### config.mk
export PLATFORM = asap7
export DESIGN_NAME = seg_display_mux_flat
export DESIGN_NICKNAME = d
export VERILOG_FILES = /design/src/rtl/seg_display_mux_if.sv /design/src/rtl/seg_display_mux.sv /design/src/flat_wrapper.sv
export SDC_FILE = /design/constraint.sdc
export NUM_CORES = 1
export LEC_CHECK = 0
export ABC_CLOCK_PERIOD_IN_PS = 240
export BUFFER_PORTS_ARGS = -buffer_cell BUFx2_ASAP7_75t_R
export CORE_UTILIZATION = 49
export CORNER = BC
export CTS_CLUSTER_SIZE = 10
export DETAILED_ROUTE_END_ITERATION = 12
export PLACE_DENSITY_LB_ADDON = 0.05
export SLEW_MARGIN = 20
export SYNTH_ARGS = -nofsm -noshare
export SYNTH_HDL_FRONTEND = slang
export SYNTH_SLANG_ARGS = --single-unit
### constraint.sdc
# times in ps, capacitances in fF
create_clock -name clk -period 240 [get_ports clk]
set_input_delay 24 -clock clk [delete_from_list [all_inputs] [get_ports clk]]
set_output_delay 24 -clock clk [all_outputs]
set_load 2 [all_outputs]
### src/rtl/seg_display_mux_if.sv
`default_nettype none
// ============================================================================
// Module   : seg_display_mux_if
// Brief    : Game-logic side to seven-segment driver bundle.
// Revision : 1.0 - initial release
// ============================================================================
interface seg_display_mux_if #(
    parameter int NUM_DIGITS = 4,
    parameter int VAL_BITS   = 14,
    parameter int CODE_BITS  = 4
);
    logic                            metronome_clk;
    logic                            mode;
    logic [NUM_DIGITS*CODE_BITS-1:0] arrow_codes;
    logic [VAL_BITS-1:0]             value;
    logic [6:0]                      seg;
    logic [NUM_DIGITS-1:0]           an;
    logic                            conv_busy;

    modport master (
        output metronome_clk, mode, arrow_codes, value,
        input  seg, an, conv_busy
    );

    modport slave (
        input  metronome_clk, mode, arrow_codes, value,
        output seg, an, conv_busy
    );
endinterface
`default_nettype wire

### src/rtl/seg_display_mux.sv
`default_nettype none
// ============================================================================
// Module   : seg_display_mux
// Brief    : N-digit multiplexed seven-segment driver, arrow or numeric mode.
//            Optional macro LEADING_ZERO_BLANK_EN blanks leading zeros.
// Revision : 1.0 - initial release
// ============================================================================
module seg_display_mux #(
    parameter int NUM_DIGITS  = 4,
    parameter int REFRESH_DIV = 100000,
    parameter int VAL_BITS    = 14,
    parameter int CODE_BITS   = 4
) (
    input  logic             clk,
    input  logic             rst,
    seg_display_mux_if.slave bus
);
    localparam int c_cnt_w  = (REFRESH_DIV > 1) ? $clog2(REFRESH_DIV) : 1;
    localparam int c_idx_w  = (NUM_DIGITS > 1) ? $clog2(NUM_DIGITS) : 1;
    localparam int c_bcd_w  = 4 * NUM_DIGITS;
    localparam int c_work_w = c_bcd_w + VAL_BITS;
    localparam int c_sh_w   = $clog2(VAL_BITS + 1);
    localparam logic [VAL_BITS-1:0]   c_max_val    = VAL_BITS'(10**NUM_DIGITS - 1);
    localparam logic [CODE_BITS-1:0]  c_code_blank = CODE_BITS'(14);
    localparam logic [NUM_DIGITS-1:0] c_an_one     = NUM_DIGITS'(1);

    localparam logic [1:0] c_st_idle  = 2'd0;
    localparam logic [1:0] c_st_shift = 2'd1;
    localparam logic [1:0] c_st_done  = 2'd2;

    logic [c_cnt_w-1:0]                   r_refresh_cnt;
    logic [c_idx_w-1:0]                   r_scan_idx;
    logic [6:0]                           r_seg;
    logic [NUM_DIGITS-1:0]                r_an;
    logic                                 r_met_s1, r_met_s2, r_met_d;
    logic [NUM_DIGITS-1:0][CODE_BITS-1:0] r_codes;
    logic [1:0]                           r_state;
    logic                                 r_busy;
    logic [c_sh_w-1:0]                    r_shift_cnt;
    logic [c_work_w-1:0]                  r_work;
    logic [VAL_BITS-1:0]                  r_raw;
    logic [NUM_DIGITS-1:0][3:0]           r_bcd_disp;
    logic [VAL_BITS-1:0]                  r_last_value;

    logic [VAL_BITS-1:0]   w_clamped;
    logic [c_bcd_w-1:0]    w_bcd_adj;
    logic [3:0]            w_arrow_code;
    logic [3:0]            w_num_code;
    logic [3:0]            w_digit_code;
    logic [NUM_DIGITS-1:0] w_blank_mask;
    logic                  w_above_zero;

    function automatic logic [6:0] f_seg_map(input logic [3:0] code);
        case (code)
            4'd0:    f_seg_map = 7'b1000000;
            4'd1:    f_seg_map = 7'b1111001;
            4'd2:    f_seg_map = 7'b0100100;
            4'd3:    f_seg_map = 7'b0110000;
            4'd4:    f_seg_map = 7'b0011001;
            4'd5:    f_seg_map = 7'b0010010;
            4'd6:    f_seg_map = 7'b0000010;
            4'd7:    f_seg_map = 7'b1111000;
            4'd8:    f_seg_map = 7'b0000000;
            4'd9:    f_seg_map = 7'b0010000;
            4'd10:   f_seg_map = 7'b1111110;
            4'd11:   f_seg_map = 7'b1110111;
            4'd12:   f_seg_map = 7'b1101111;
            4'd13:   f_seg_map = 7'b1111011;
            4'd14:   f_seg_map = 7'b1111111;
            default: f_seg_map = 7'b0111111;
        endcase
    endfunction

    // Double-dabble correction: every BCD nibble of 5 or more gets +3 before the shift.
    for (genvar gi = 0; gi < NUM_DIGITS; gi++) begin : g_adj
        assign w_bcd_adj[gi*4 +: 4] = (r_work[VAL_BITS + gi*4 +: 4] >= 4'd5)
                                    ? r_work[VAL_BITS + gi*4 +: 4] + 4'd3
                                    : r_work[VAL_BITS + gi*4 +: 4];
    end

    always_comb begin
        w_clamped    = (bus.value > c_max_val) ? c_max_val : bus.value;
        w_blank_mask = '0;
        w_above_zero = 1'b1;
`ifdef LEADING_ZERO_BLANK_EN
        for (int i = NUM_DIGITS - 1; i > 0; i--) begin
            w_above_zero    = w_above_zero && (r_bcd_disp[i] == 4'd0);
            w_blank_mask[i] = w_above_zero;
        end
`else
        w_blank_mask = '0;
`endif
        w_arrow_code = 4'(r_codes[r_scan_idx]);
        w_num_code   = w_blank_mask[r_scan_idx] ? 4'd14 : r_bcd_disp[r_scan_idx];
        w_digit_code = bus.mode ? w_num_code : w_arrow_code;
    end

    always_ff @(posedge clk) begin
        if (rst) begin
            r_refresh_cnt <= '0;
            r_scan_idx    <= '0;
            r_seg         <= 7'b1111111;
            r_an          <= '1;
        end else begin
            r_seg <= f_seg_map(w_digit_code);
            r_an  <= ~(c_an_one << r_scan_idx);
            if (r_refresh_cnt == c_cnt_w'(REFRESH_DIV - 1)) begin
                r_refresh_cnt <= '0;
                r_scan_idx    <= (r_scan_idx == c_idx_w'(NUM_DIGITS - 1))
                               ? '0 : r_scan_idx + c_idx_w'(1);
            end else begin
                r_refresh_cnt <= r_refresh_cnt + c_cnt_w'(1);
            end
        end
    end

    // Metronome crosses in through two flops; the third flop detects the rising edge.
    always_ff @(posedge clk) begin
        if (rst) begin
            r_met_s1 <= 1'b0;
            r_met_s2 <= 1'b0;
            r_met_d  <= 1'b0;
            r_codes  <= {NUM_DIGITS{c_code_blank}};
        end else begin
            r_met_s1 <= bus.metronome_clk;
            r_met_s2 <= r_met_s1;
            r_met_d  <= r_met_s2;
            if (r_met_s2 && !r_met_d)
                r_codes <= bus.arrow_codes;
        end
    end

    always_ff @(posedge clk) begin
        if (rst) begin
            r_state      <= c_st_idle;
            r_busy       <= 1'b0;
            r_shift_cnt  <= '0;
            r_work       <= '0;
            r_raw        <= '0;
            r_bcd_disp   <= '0;
            r_last_value <= '0;
        end else begin
            case (r_state)
                c_st_idle: begin
                    if (bus.value != r_last_value) begin
                        r_raw       <= bus.value;
                        r_work      <= {{c_bcd_w{1'b0}}, w_clamped};
                        r_shift_cnt <= c_sh_w'(VAL_BITS);
                        r_busy      <= 1'b1;
                        r_state     <= c_st_shift;
                    end
                end
                c_st_shift: begin
                    r_work      <= {w_bcd_adj, r_work[VAL_BITS-1:0]} << 1;
                    r_shift_cnt <= r_shift_cnt - c_sh_w'(1);
                    if (r_shift_cnt == c_sh_w'(1))
                        r_state <= c_st_done;
                end
                c_st_done: begin
                    r_bcd_disp   <= r_work[c_work_w-1:VAL_BITS];
                    r_last_value <= r_raw;
                    r_busy       <= 1'b0;
                    r_state      <= c_st_idle;
                end
                default: begin
                    r_busy  <= 1'b0;
                    r_state <= c_st_idle;
                end
            endcase
        end
    end

    assign bus.seg       = r_seg;
    assign bus.an        = r_an;
    assign bus.conv_busy = r_busy;
endmodule
`default_nettype wire
### src/flat_wrapper.sv
// flat-port wrapper written by rule: the top's interface ports become plain ports
module seg_display_mux_flat 
#(
    parameter int NUM_DIGITS  = 4,
    parameter int REFRESH_DIV = 100000,
    parameter int VAL_BITS    = 14,
    parameter int CODE_BITS   = 4
)
  (clk, rst, bus_metronome_clk, bus_mode, bus_arrow_codes, bus_value, bus_seg, bus_an, bus_conv_busy);
  seg_display_mux_if #(.NUM_DIGITS(NUM_DIGITS), .VAL_BITS(VAL_BITS), .CODE_BITS(CODE_BITS)) bus_i ();
  input  logic clk;
  input  logic rst;
  input wire logic [$bits(bus_i.metronome_clk)-1:0] bus_metronome_clk;
  input wire logic [$bits(bus_i.mode)-1:0] bus_mode;
  input wire logic [$bits(bus_i.arrow_codes)-1:0] bus_arrow_codes;
  input wire logic [$bits(bus_i.value)-1:0] bus_value;
  output wire logic [$bits(bus_i.seg)-1:0] bus_seg;
  output wire logic [$bits(bus_i.an)-1:0] bus_an;
  output wire logic [$bits(bus_i.conv_busy)-1:0] bus_conv_busy;
  assign bus_i.metronome_clk = bus_metronome_clk;
  assign bus_i.mode = bus_mode;
  assign bus_i.arrow_codes = bus_arrow_codes;
  assign bus_i.value = bus_value;
  assign bus_seg = bus_i.seg;
  assign bus_an = bus_i.an;
  assign bus_conv_busy = bus_i.conv_busy;
  seg_display_mux #(.NUM_DIGITS(NUM_DIGITS), .REFRESH_DIV(REFRESH_DIV), .VAL_BITS(VAL_BITS), .CODE_BITS(CODE_BITS)) u_core (.clk(clk), .rst(rst), .bus(bus_i));
endmodule
==> reports/metrics.yaml, run 1 <==
status: "finished, final reports clean"
die_y_um: 15.5
synth_cell_types: 34
clk_pin_slew_worst_paths_ps: 11
dp.cells: 810
cts_max_path_buffers: 2
drive_gt1_share_pct: 41.6
drt_first_pass_iters: 6
route.detailed.drc: 0
arrival_ps: 281
path_cells: "XNOR2x2 -> OR5x1 -> OR4x1 -> OR2x2 -> AND2x2 -> OA211x2 -> AOI211x1"
place_area_um2: 95.3
cap_violations: 0
power_density_nw_per_um2: 20500
vias_per_cell: 6.73
ys.warnings.count: 1
ant_nets: 0
row_count: 49
cts_buffers: 17
yosysTopAreaCell: "DFFHQNx1"
final_area_um2: 105
path_delay_family: "simple AND/OR/NAND/NOR gates"
peakVddDrop_v: 0.00598
crit_fanout: 11
clk_latency_ps: 62
gp_congestion: 0.547
grt_pass1_wl_mm: 2.63
initial_core_util_pct: 50.2
yosysTopAreaCellShare_pct: 42.6
drt-total-wl_mm: 1.57
synth.area.top_cells: "DFFHQNx1 43%, OA211x2 8.8%, NAND2x1 8.7%"
maxSlewHeadroom_pct: 64.7
cts_root_buf: "BUFx4"
syn_inst: 677
stdcell_count: 893
die_area_um2: 239
syn_avg_cell_area_um2: 0.131
path_buf_inv: 0
final_cell_mix: "130 x DFFHQNx1, 96 x BUFx2, 88 x NAND2x1, 73 x INVx1, 67 x OA211x2"
endpoint_kind: "flop"
p_leak_uw: 0.0712
port_buffers: 45
min_path_type: "input pin to flop"
synth.yosys.seq_area_share_pct: 42.6
max_stage_delay_ps: 40
power_uw: 2170
wirelength_m2_um: 687
critPathKind: "flop to flop"
wl_m3_um: 733
fin_nets: 816
wl_per_cell_um: 1.75
ctsResizeCount: 0
htree_levels: 4
finalCritPeriodShare_pct: 97.9
die_w_um: 15.5
cp_data_required_time_ps: 286
hpwl_mm: 1.09
grt_pass1_vias: 5824
cts_tree: "built"
critPathLaunchType: "flop"
coreArea_um2: 177
cp_slowest_cell: "DFFHQNx1"
first_iter_violations: 159
slew_violations: 0
fmaxAchievable_mhz: 4260
nFillCells: 934
final-setup-viol-count: 0
mostFrequentLayoutCell: "DFFHQNx1"
synth_seq_cells: 130
report.final.hold_viol_count: 0
grt_max_degree: 37
skew_ps: 4.71
syn_to_final_growth_pct: 18.6
syn_area_um2: 88.9
grt_setup_unrepaired: "false"
grt_overflow: 0
antenna_cells: 0
cts_sinks: 130
vias: 6013
grt_usage_pct: 8.26
worst_pin_slew_ps: 113
fin_ws_ps: 5.11
ios: 46
finalCriticalPeriod_ps: 235
place_ws_ps: 3.83
dr_wl_m4_um: 99
synth_nets: 711
-- routing by layer --
layer | GRT usage [%] | up-vias | part of all wire [%]
M4 | 2.61 | 44 | 6.3
M7 | 0 | - | 0
M1 | - | 2514 | -
M5 | 2.66 | 0 | 2.9
M6 | 0 | 0 | 0
M3 | 15.9 | 202 | 47
M2 | 19.2 | 3253 | 44
-- worst min-delay path: cells and delay by family --
| family | cells | cell delay, ps |
|---|---|---|
| buf+inv | 2 | 27 |
| compound gates | 1 | 23 |
-- power breakdown --
group | total (uW) | switching, uW | internal, uW
clock | 1070 | 337 | 737
sequential | 880 | 22.1 | 858
combinational | 211 | 96.9 | 114
-- cell families (layout without fill, tap and decap cells) --
kind of cell | count (synthesis) | count (layout) | share of synthesized area [%]
AOI/OAI and AO/OA | 189 | 189 | 24.1
DFF | 130 | 130 | 42.6
xor gates and xnor gates | 20 | 20 | 3.62
buffers and inverters | 120 | 238 | 7.45
and+or+nand+nor | 218 | 218 | 22.2
-- final cells by class --
| type | instances | area [um2] | share of cell area [%] |
|---|---|---|---|
| clock buffer | 30 | 6.30 | 5.97 |
| tap | 98 | 2.86 | 2.71 |
| sequential | 130 | 37.9 | 36.0 |
| inverter | 73 | 3.19 | 3.03 |
| timing repair buffer | 133 | 10.7 | 10.1 |
| multi-input combinational | 427 | 44.4 | 42.1 |
| clock inverter | 2 | 0.146 | 0.138 |
-- sequential cells by signal, indices dropped and copies added (netlist names), 4 cells and up --
name	flops
u_core.r_work	30
u_core.r_refresh_cnt	17
u_core.r_bcd_disp	16
u_core.r_codes	16
u_core.r_last_value	14
u_core.r_raw	14
u_core.bus.seg	7
u_core.bus.an	4
u_core.r_shift_cnt	4
-- what timing repair did --
item	CTS	global route
setup buffers	0	1
hold buffers	48	2
setup endpoints to repair	0	6
endpoints found under the hold margin	41	2
-- per-stage QoR --
| step | setup TNS [ps] | hold slack (ps) | utilization [%] |
|---|---|---|---|
| floorplan | -52.5 | 26.2 | - |
| global placement | 0 | 33.9 | 53.8 |
| detailed placement | 0 | 33.8 | 53.8 |
| CTS | 0 | 0.623 | 59.4 |
| global route | 0 | 0.0550 | 59.5 |
| finish | 0 | 3.08 | 59.5 |
-- cell usage after synthesis --
master,instances
XNOR2x2,15
OR5x2,1
XNOR2x1,1
OR3x4,2
OA22x2,4
AO211x2,1
NAND2x1,88
XOR2x2,4
OR4x2,1
OA211x2,67
AOI21x1,10
NAND3x1,1
DFFHQNx1,130
OAI22x1,10
OAI21x1,17
AND3x1,18
OR2x2,13
OA21x2,23
OR3x1,29
OR3x2,1
INVx1,73
AND2x2,31
OR4x1,6
AO22x1,4
OR2x4,2
OR5x1,2
AO221x1,2
AND5x1,2
AO21x1,45
NOR2x1,11
AND4x1,9
AOI211x1,6
BUFx2,47
AND2x4,1
-- path summary, 6_finish.rpt --
check / startpoint / to / slack (ps) / cells after the start
setup / recovery: u_core.r_last_value[9] / u_core.r_work[11] / 5 / 7
hold / removal: bus_value[8] / u_core.r_raw[8] / 3 / 3
setup reg to reg: u_core.r_last_value[9] / u_core.r_work[11] / 5 / 7
hold reg to reg: u_core.r_met_s1 / u_core.r_met_s2 / 34 / 1
No activity file was read; power rests on OpenSTA's default activity.
==> run 2: changes to the inputs <==
--- a/config.mk
+++ b/config.mk
@@ -6,7 +6,7 @@
 export NUM_CORES = 1
 export LEC_CHECK = 0
 export ABC_CLOCK_PERIOD_IN_PS = 240
-export BUFFER_PORTS_ARGS = -buffer_cell BUFx2_ASAP7_75t_R
+export BUFFER_PORTS_ARGS = -buffer_cell BUFx4_ASAP7_75t_R
 export CORE_UTILIZATION = 49
 export CORNER = BC
 export CTS_CLUSTER_SIZE = 10
==> reports/metrics.yaml, run 2 (same netlist as run 1, synthesis figures left out) <==
critPathKind: "flop to flop"
grt_usage_pct: 8.17  # -0.091 points
nFillCells: 931  # -0.32%
crit_start: "u_core.r_refresh_cnt[3]"
maxSlewHeadroom_pct: 61.1  # -3.5 points
top_regs: "u_core.r_work x30, u_core.r_refresh_cnt x17"
cts_root_buf: "BUFx4"
first_iter_violations: 160  # +0.63%
max_stage_delay_ps: 40  # about the same
place_ws_ps: 1.44  # -2.39 ps
finalCriticalPeriod_ps: 237  # +1.73 ps
status: "finished, final reports clean"
antenna_cells: 0  # unchanged
regMostFlops: "u_core.r_work"
p_leak_uw: 0.0721  # +1.3%
r2r_start: "u_core.r_refresh_cnt[3]"
finalCritPeriodShare_pct: 98.6  # +0.72 points
die_y_um: 15.5  # unchanged
largest_reg_flops: 30  # unchanged
power_density_nw_per_um2: 19700  # -3.9%
cts_max_path_buffers: 2  # unchanged
route.detailed.drc: 0  # unchanged
grt_pass1_vias: 5815  # -0.15%
port_buffers: 45  # unchanged
grt_overflow: 0  # unchanged
grt_setup_unrepaired: "true"
syn_to_final_growth_pct: 18.8
drive_gt1_share_pct: 41.1  # -0.54 points
peakVddDrop_v: 0.00568  # -4.9%
min_path_type: "input pin to flop"
clk_pin_slew_worst_paths_ps: 12  # about the same
htree_levels: 4  # unchanged
cts_sinks: 130  # unchanged
final-setup-viol-count: 0  # unchanged
grt_pass1_wl_mm: 2.61  # -0.50%
cap_violations: 0  # unchanged
initial_core_util_pct: 50.2  # unchanged
cts_tree: "built"
fmaxAchievable_mhz: 4230  # -0.73%
clkPwrFrac_pct: 47.3  # -2.3 points
ios: 46  # unchanged
ant_nets: 0  # unchanged
row_count: 49  # unchanged
vias_per_cell: 6.69  # -0.70%
cts_buffers: 17  # unchanged
p_int_uw: 1610  # -6.0%
gp_congestion: 0.540  # -1.2%
die_area_um2: 239  # unchanged
slew_violations: 0  # unchanged
drt-total-wl_mm: 1.54  # -1.7%
final_cell_mix: "130 x DFFHQNx1, 88 x NAND2x1, 73 x INVx1, 67 x OA211x2, 46 x BUFx4"
fin_ws_ps: 3.38  # -1.73 ps
whs_ps: 2.97  # -0.108 ps
crit_fanout: 3  # -8
drt_first_pass_iters: 6  # unchanged
final_util_pct: 59.6  # +0.082 points
hold_path.startpoint: "bus_value[6]"
fin_nets: 807  # -1.1%
combinationalPowerShare_pct: 10.5  # +0.8 points
swShare_pct: 22.9  # +1.8 points
coreArea_um2: 177  # unchanged
grt_max_degree: 43  # +16%
cp_data_required_time_ps: 295  # +9 ps
cp_slowest_cell: "OR5x2"
arrival_ps: 292  # +11 ps
mostFrequentLayoutCell: "DFFHQNx1"
skew_ps: 3.74  # -0.977 ps
worst_pin_slew_ps: 124  # +11.3 ps
endpoint_kind: "flop"
wl_per_cell_um: 1.74  # -0.66%
die_w_um: 15.5  # unchanged
clk_latency_ps: 62  # about the same
critPathLaunchType: "flop"
vias: 5911  # -1.7%
cts_setup_buffers: 0  # unchanged
seq_power_share_pct: 42.2  # +1.6 points
hpwl_mm: 1.08  # -0.66%
report.final.hold_viol_count: 0  # unchanged
p_sw_uw: 477  # +4.6%
path_cells: "OR5x2 -> OR3x2 -> OR4x2 -> OR5x1 -> OR3x1 -> XNOR2x1 -> AND2x4"
run 2: cell types whose count changed in the layout (fill, tap and decap cells not counted), sizes merged:
cell,change
BUF,-15
INV,+6
run 2: final cells by class:
type                            instances  area (um2)  share of cell area [%]
Inverter                               73        3.19                    3.02
Tap cell                               98        2.86                    2.71
Sequential cell                       130        37.9                    35.9
Multi-Input combinational cell        427        44.5                    42.1
Clock buffer                           24        5.18                    4.90
Timing Repair Buffer                  124        11.3                    10.7
Clock inverter                          8       0.685                   0.649
run 2: per-stage QoR:
| step | TNS, ps | cells | cell area, um2 | total power [uW] |
|---|---|---|---|---|
| floorplan | -52.5 | 677 | 88.9 | 1050 |
| global placement | 0 | 815 | 97.0 | 1110 |
| detailed placement | 0 | 815 | 97.0 | 1110 |
| CTS | 0 | 877 | 105 | 2090 |
| global route | -2.47 | 884 | 106 | 2130 |
| finish | 0 | 884 | 106 | 2080 |
run 2: final timing paths:
| kind | endpoint | slack [ps] | cells after the start |
|---|---|---|---|
| min reg2reg | u_core.r_met_s2 | 31 | 1 |
| max reg2reg | u_core.r_refresh_cnt[16] | 3 | 7 |
| min | u_core.r_raw[6] | 3 | 3 |
| max | u_core.r_refresh_cnt[16] | 3 | 7 |
run 2: power groups by stage:
stage | combinational [uW] | sequential, uW | clock [uW]
after detailed placement | 206 | 904 | 0
after CTS | 217 | 880 | 993
after global routing | 229 | 881 | 1020
after floorplan | 153 | 902 | 0
after global placement | 204 | 904 | 0
final | 219 | 880 | 985
run 2: repair_timing:
action	4_1_cts	5_1_grt
cloned	0	0
hold buffers	30	7
setup endpoints to repair	12	3
hold endpoints to repair	28	7
resized for setup	1	1
pin swaps	0	1
run 2: worst max-delay path: cells and delay by family (launching register included):
kind | cells | cell delay (ps)
DFF | 1 | 38
xor gates and xnor gates | 1 | 18
and+or+nand+nor | 6 | 175
run 2: per-layer routing:
layer,track usage [%],routed length (um)
M2,19.9,685
M3,15.2,727
M4,2.38,86
M5,2.47,40
M6,0,0
M7,0,0
==> run 3: changes to the inputs <==
--- a/config.mk
+++ b/config.mk
@@ -7,7 +7,7 @@
 export LEC_CHECK = 0
 export ABC_CLOCK_PERIOD_IN_PS = 240
 export BUFFER_PORTS_ARGS = -buffer_cell BUFx4_ASAP7_75t_R
-export CORE_UTILIZATION = 49
+export CORE_UTILIZATION = 55
 export CORNER = BC
 export CTS_CLUSTER_SIZE = 10
 export DETAILED_ROUTE_END_ITERATION = 12
==> reports/metrics.yaml, run 3 (same netlist as run 1, synthesis figures left out) <==
grt_overflow: 0  # unchanged
reg2reg_depth: 7  # unchanged
critPathKind: "flop to flop"
peakVddDrop_v: 0.00610  # +7.4%
fin_ws_ps: 5.28  # +1.90 ps
critPathLaunchType: "flop"
grt_setup_unrepaired: "false"
setup_tns_ps: 0  # unchanged
cp_slowest_cell: "OR5x2"
drive_gt1_share_pct: 41.6  # +0.47 points
worst_pin_slew_ps: 131  # +6.57 ps
final-setup-viol-count: 0  # unchanged
ctsResizeCount: 0  # -1
drt_first_pass_iters: 5  # -1
path_buf_inv: 0  # unchanged
arrival_ps: 290  # -2 ps
die_w_um: 14.7  # -4.9%
regMostFlops: "u_core.r_work"
route.detailed.drc: 0  # unchanged
place_ws_ps: 4.16  # +2.72 ps
final_util_pct: 67.4  # +7.8 points
power_uw: 2020  # -3.0%
crit_start: "u_core.r_refresh_cnt[4]"
final_cell_mix: "130 x DFFHQNx1, 88 x NAND2x1, 73 x INVx1, 67 x OA211x2, 48 x BUFx2"
cts_buffers: 17  # unchanged
crit_fanout: 3  # unchanged
endpoint_kind: "flop"
cts_tree: "built"
grt_pass1_wl_mm: 2.57  # -1.5%
hpwl_mm: 1.05  # -3.5%
path_cells: "OR5x2 -> OR3x2 -> OR4x2 -> OR5x1 -> OR3x1 -> XNOR2x1 -> AND2x4"
vias_per_cell: 6.80  # +1.8%
mostFrequentLayoutCell: "DFFHQNx1"
cts_root_buf: "BUFx4"
antenna_cells: 0  # unchanged
cp-endpoint: "u_core.r_refresh_cnt[16]"
power_density_nw_per_um2: 19100  # -3.1%
port_buffers: 45  # unchanged
path_delay_family: "simple AND/OR/NAND/NOR gates"
finalCriticalPeriod_ps: 235  # -1.90 ps
r2r_slack_ps: 5  # +2 ps
vias: 6029  # +2.0%
ios: 46  # unchanged
grt_usage_pct: 9.12  # +0.95 points
htree_levels: 4  # unchanged
r2r_start: "u_core.r_refresh_cnt[4]"
cts_sinks: 130  # unchanged
cp.depth: 7  # unchanged
syn_to_final_growth_pct: 18.9
skew_ps: 3.98  # +0.244 ps
first_iter_violations: 163  # +1.9%
report.final.hold_viol_count: 0  # unchanged
initial_core_util_pct: 56.7  # +6.5 points
min_path_type: "input pin to flop"
die_y_um: 14.7  # -4.9%
fmaxAchievable_mhz: 4260  # +0.81%
grt_pass1_vias: 5696  # -2.0%
gp_congestion: 0.550  # +1.9%
ant_nets: 0  # unchanged
maxSlewHeadroom_pct: 59.1  # -2.1 points
worstReg2RegEnd: "u_core.r_refresh_cnt[16]"
max_stage_delay_ps: 41  # about the same
drt-total-wl_mm: 1.52  # -1.2%
die_area_um2: 217  # -9.5%
fin_nets: 817  # +1.2%
largest_reg_flops: 30  # unchanged
slew_violations: 0  # unchanged
status: "finished, final reports clean"
clk_pin_slew_worst_paths_ps: 10  # -2 ps
top_regs: "u_core.r_work x30, u_core.r_refresh_cnt x17"
finalCritPeriodShare_pct: 97.8  # -0.79 points
cp_data_required_time_ps: 295  # about the same
p_leak_uw: 0.0728  # +0.99%
grt_max_degree: 36  # -16%
cap_violations: 0  # unchanged
clk_latency_ps: 62  # about the same
coreArea_um2: 157  # -11%
cts_max_path_buffers: 2  # unchanged
row_count: 46  # -6.1%
wl_per_cell_um: 1.72  # -1.5%
-- run 3: through the flow --
stage	std cells	hold WS, ps	cell area, um2
after global placement	799	33.6	96.0
after detailed placement	799	33.3	96.0
final	886	4.64	106
after floorplan	677	26.2	88.9
after global routing	886	0.306	106
after CTS	870	0.0841	104
-- run 3: layout make-up --
class                      instances  area [um2]
multi-input combinational        427        44.4
inverter                          73        3.19
timing repair buffer             134        12.1
fill                             787        51.2
clock inverter                     5       0.423
sequential                       130        37.9
clock buffer                      25        4.97
tap                               92        2.68
-- run 3: worst min path at each step --
stage | start | to | slack [ps] | cells after the start
global placement | u_core.r_met_s1 | u_core.r_met_s2 | 34 | 1
finish | bus_metronome_clk | u_core.r_met_s1 | 5 | 4
global route | bus_metronome_clk | u_core.r_met_s1 | 0.3 | 4
CTS | bus_value[12] | u_core.r_raw[12] | 0.08 | 3
floorplan | bus_metronome_clk | u_core.r_met_s1 | 26 | 1
detailed placement | u_core.r_met_s1 | u_core.r_met_s2 | 33 | 1
-- run 3: what timing repair did --
action                                  4_1_cts  5_1_grt
setup buffers                                 0        9
endpoints found under the setup margin        0        5
endpoints found under the hold margin        36        7
hold buffers                                 41        7
-- run 3: per-layer routing --
layer | global-route usage, % | wire (um)
M4 | 3.37 | 114
M6 | 0 | 0
M7 | 0 | 0
M5 | 2.70 | 42
M3 | 17.0 | 719
M2 | 21.7 | 644
-- run 3: power breakdown --
group,switching (uW),internal [uW],leakage (uW)
Sequential,22.3,858,0.0205
Combinational,96.0,122,0.0474
Clock,339,584,0.00501
-- run 3: worst register-to-register path, stage delays in order, from the launching register on --
cell and delay, ps:
DFFHQNx1 38, OR5x2 41, OR3x2 26, OR4x2 34, OR5x1 30, OR3x1 27, XNOR2x1 19, AND2x4 14
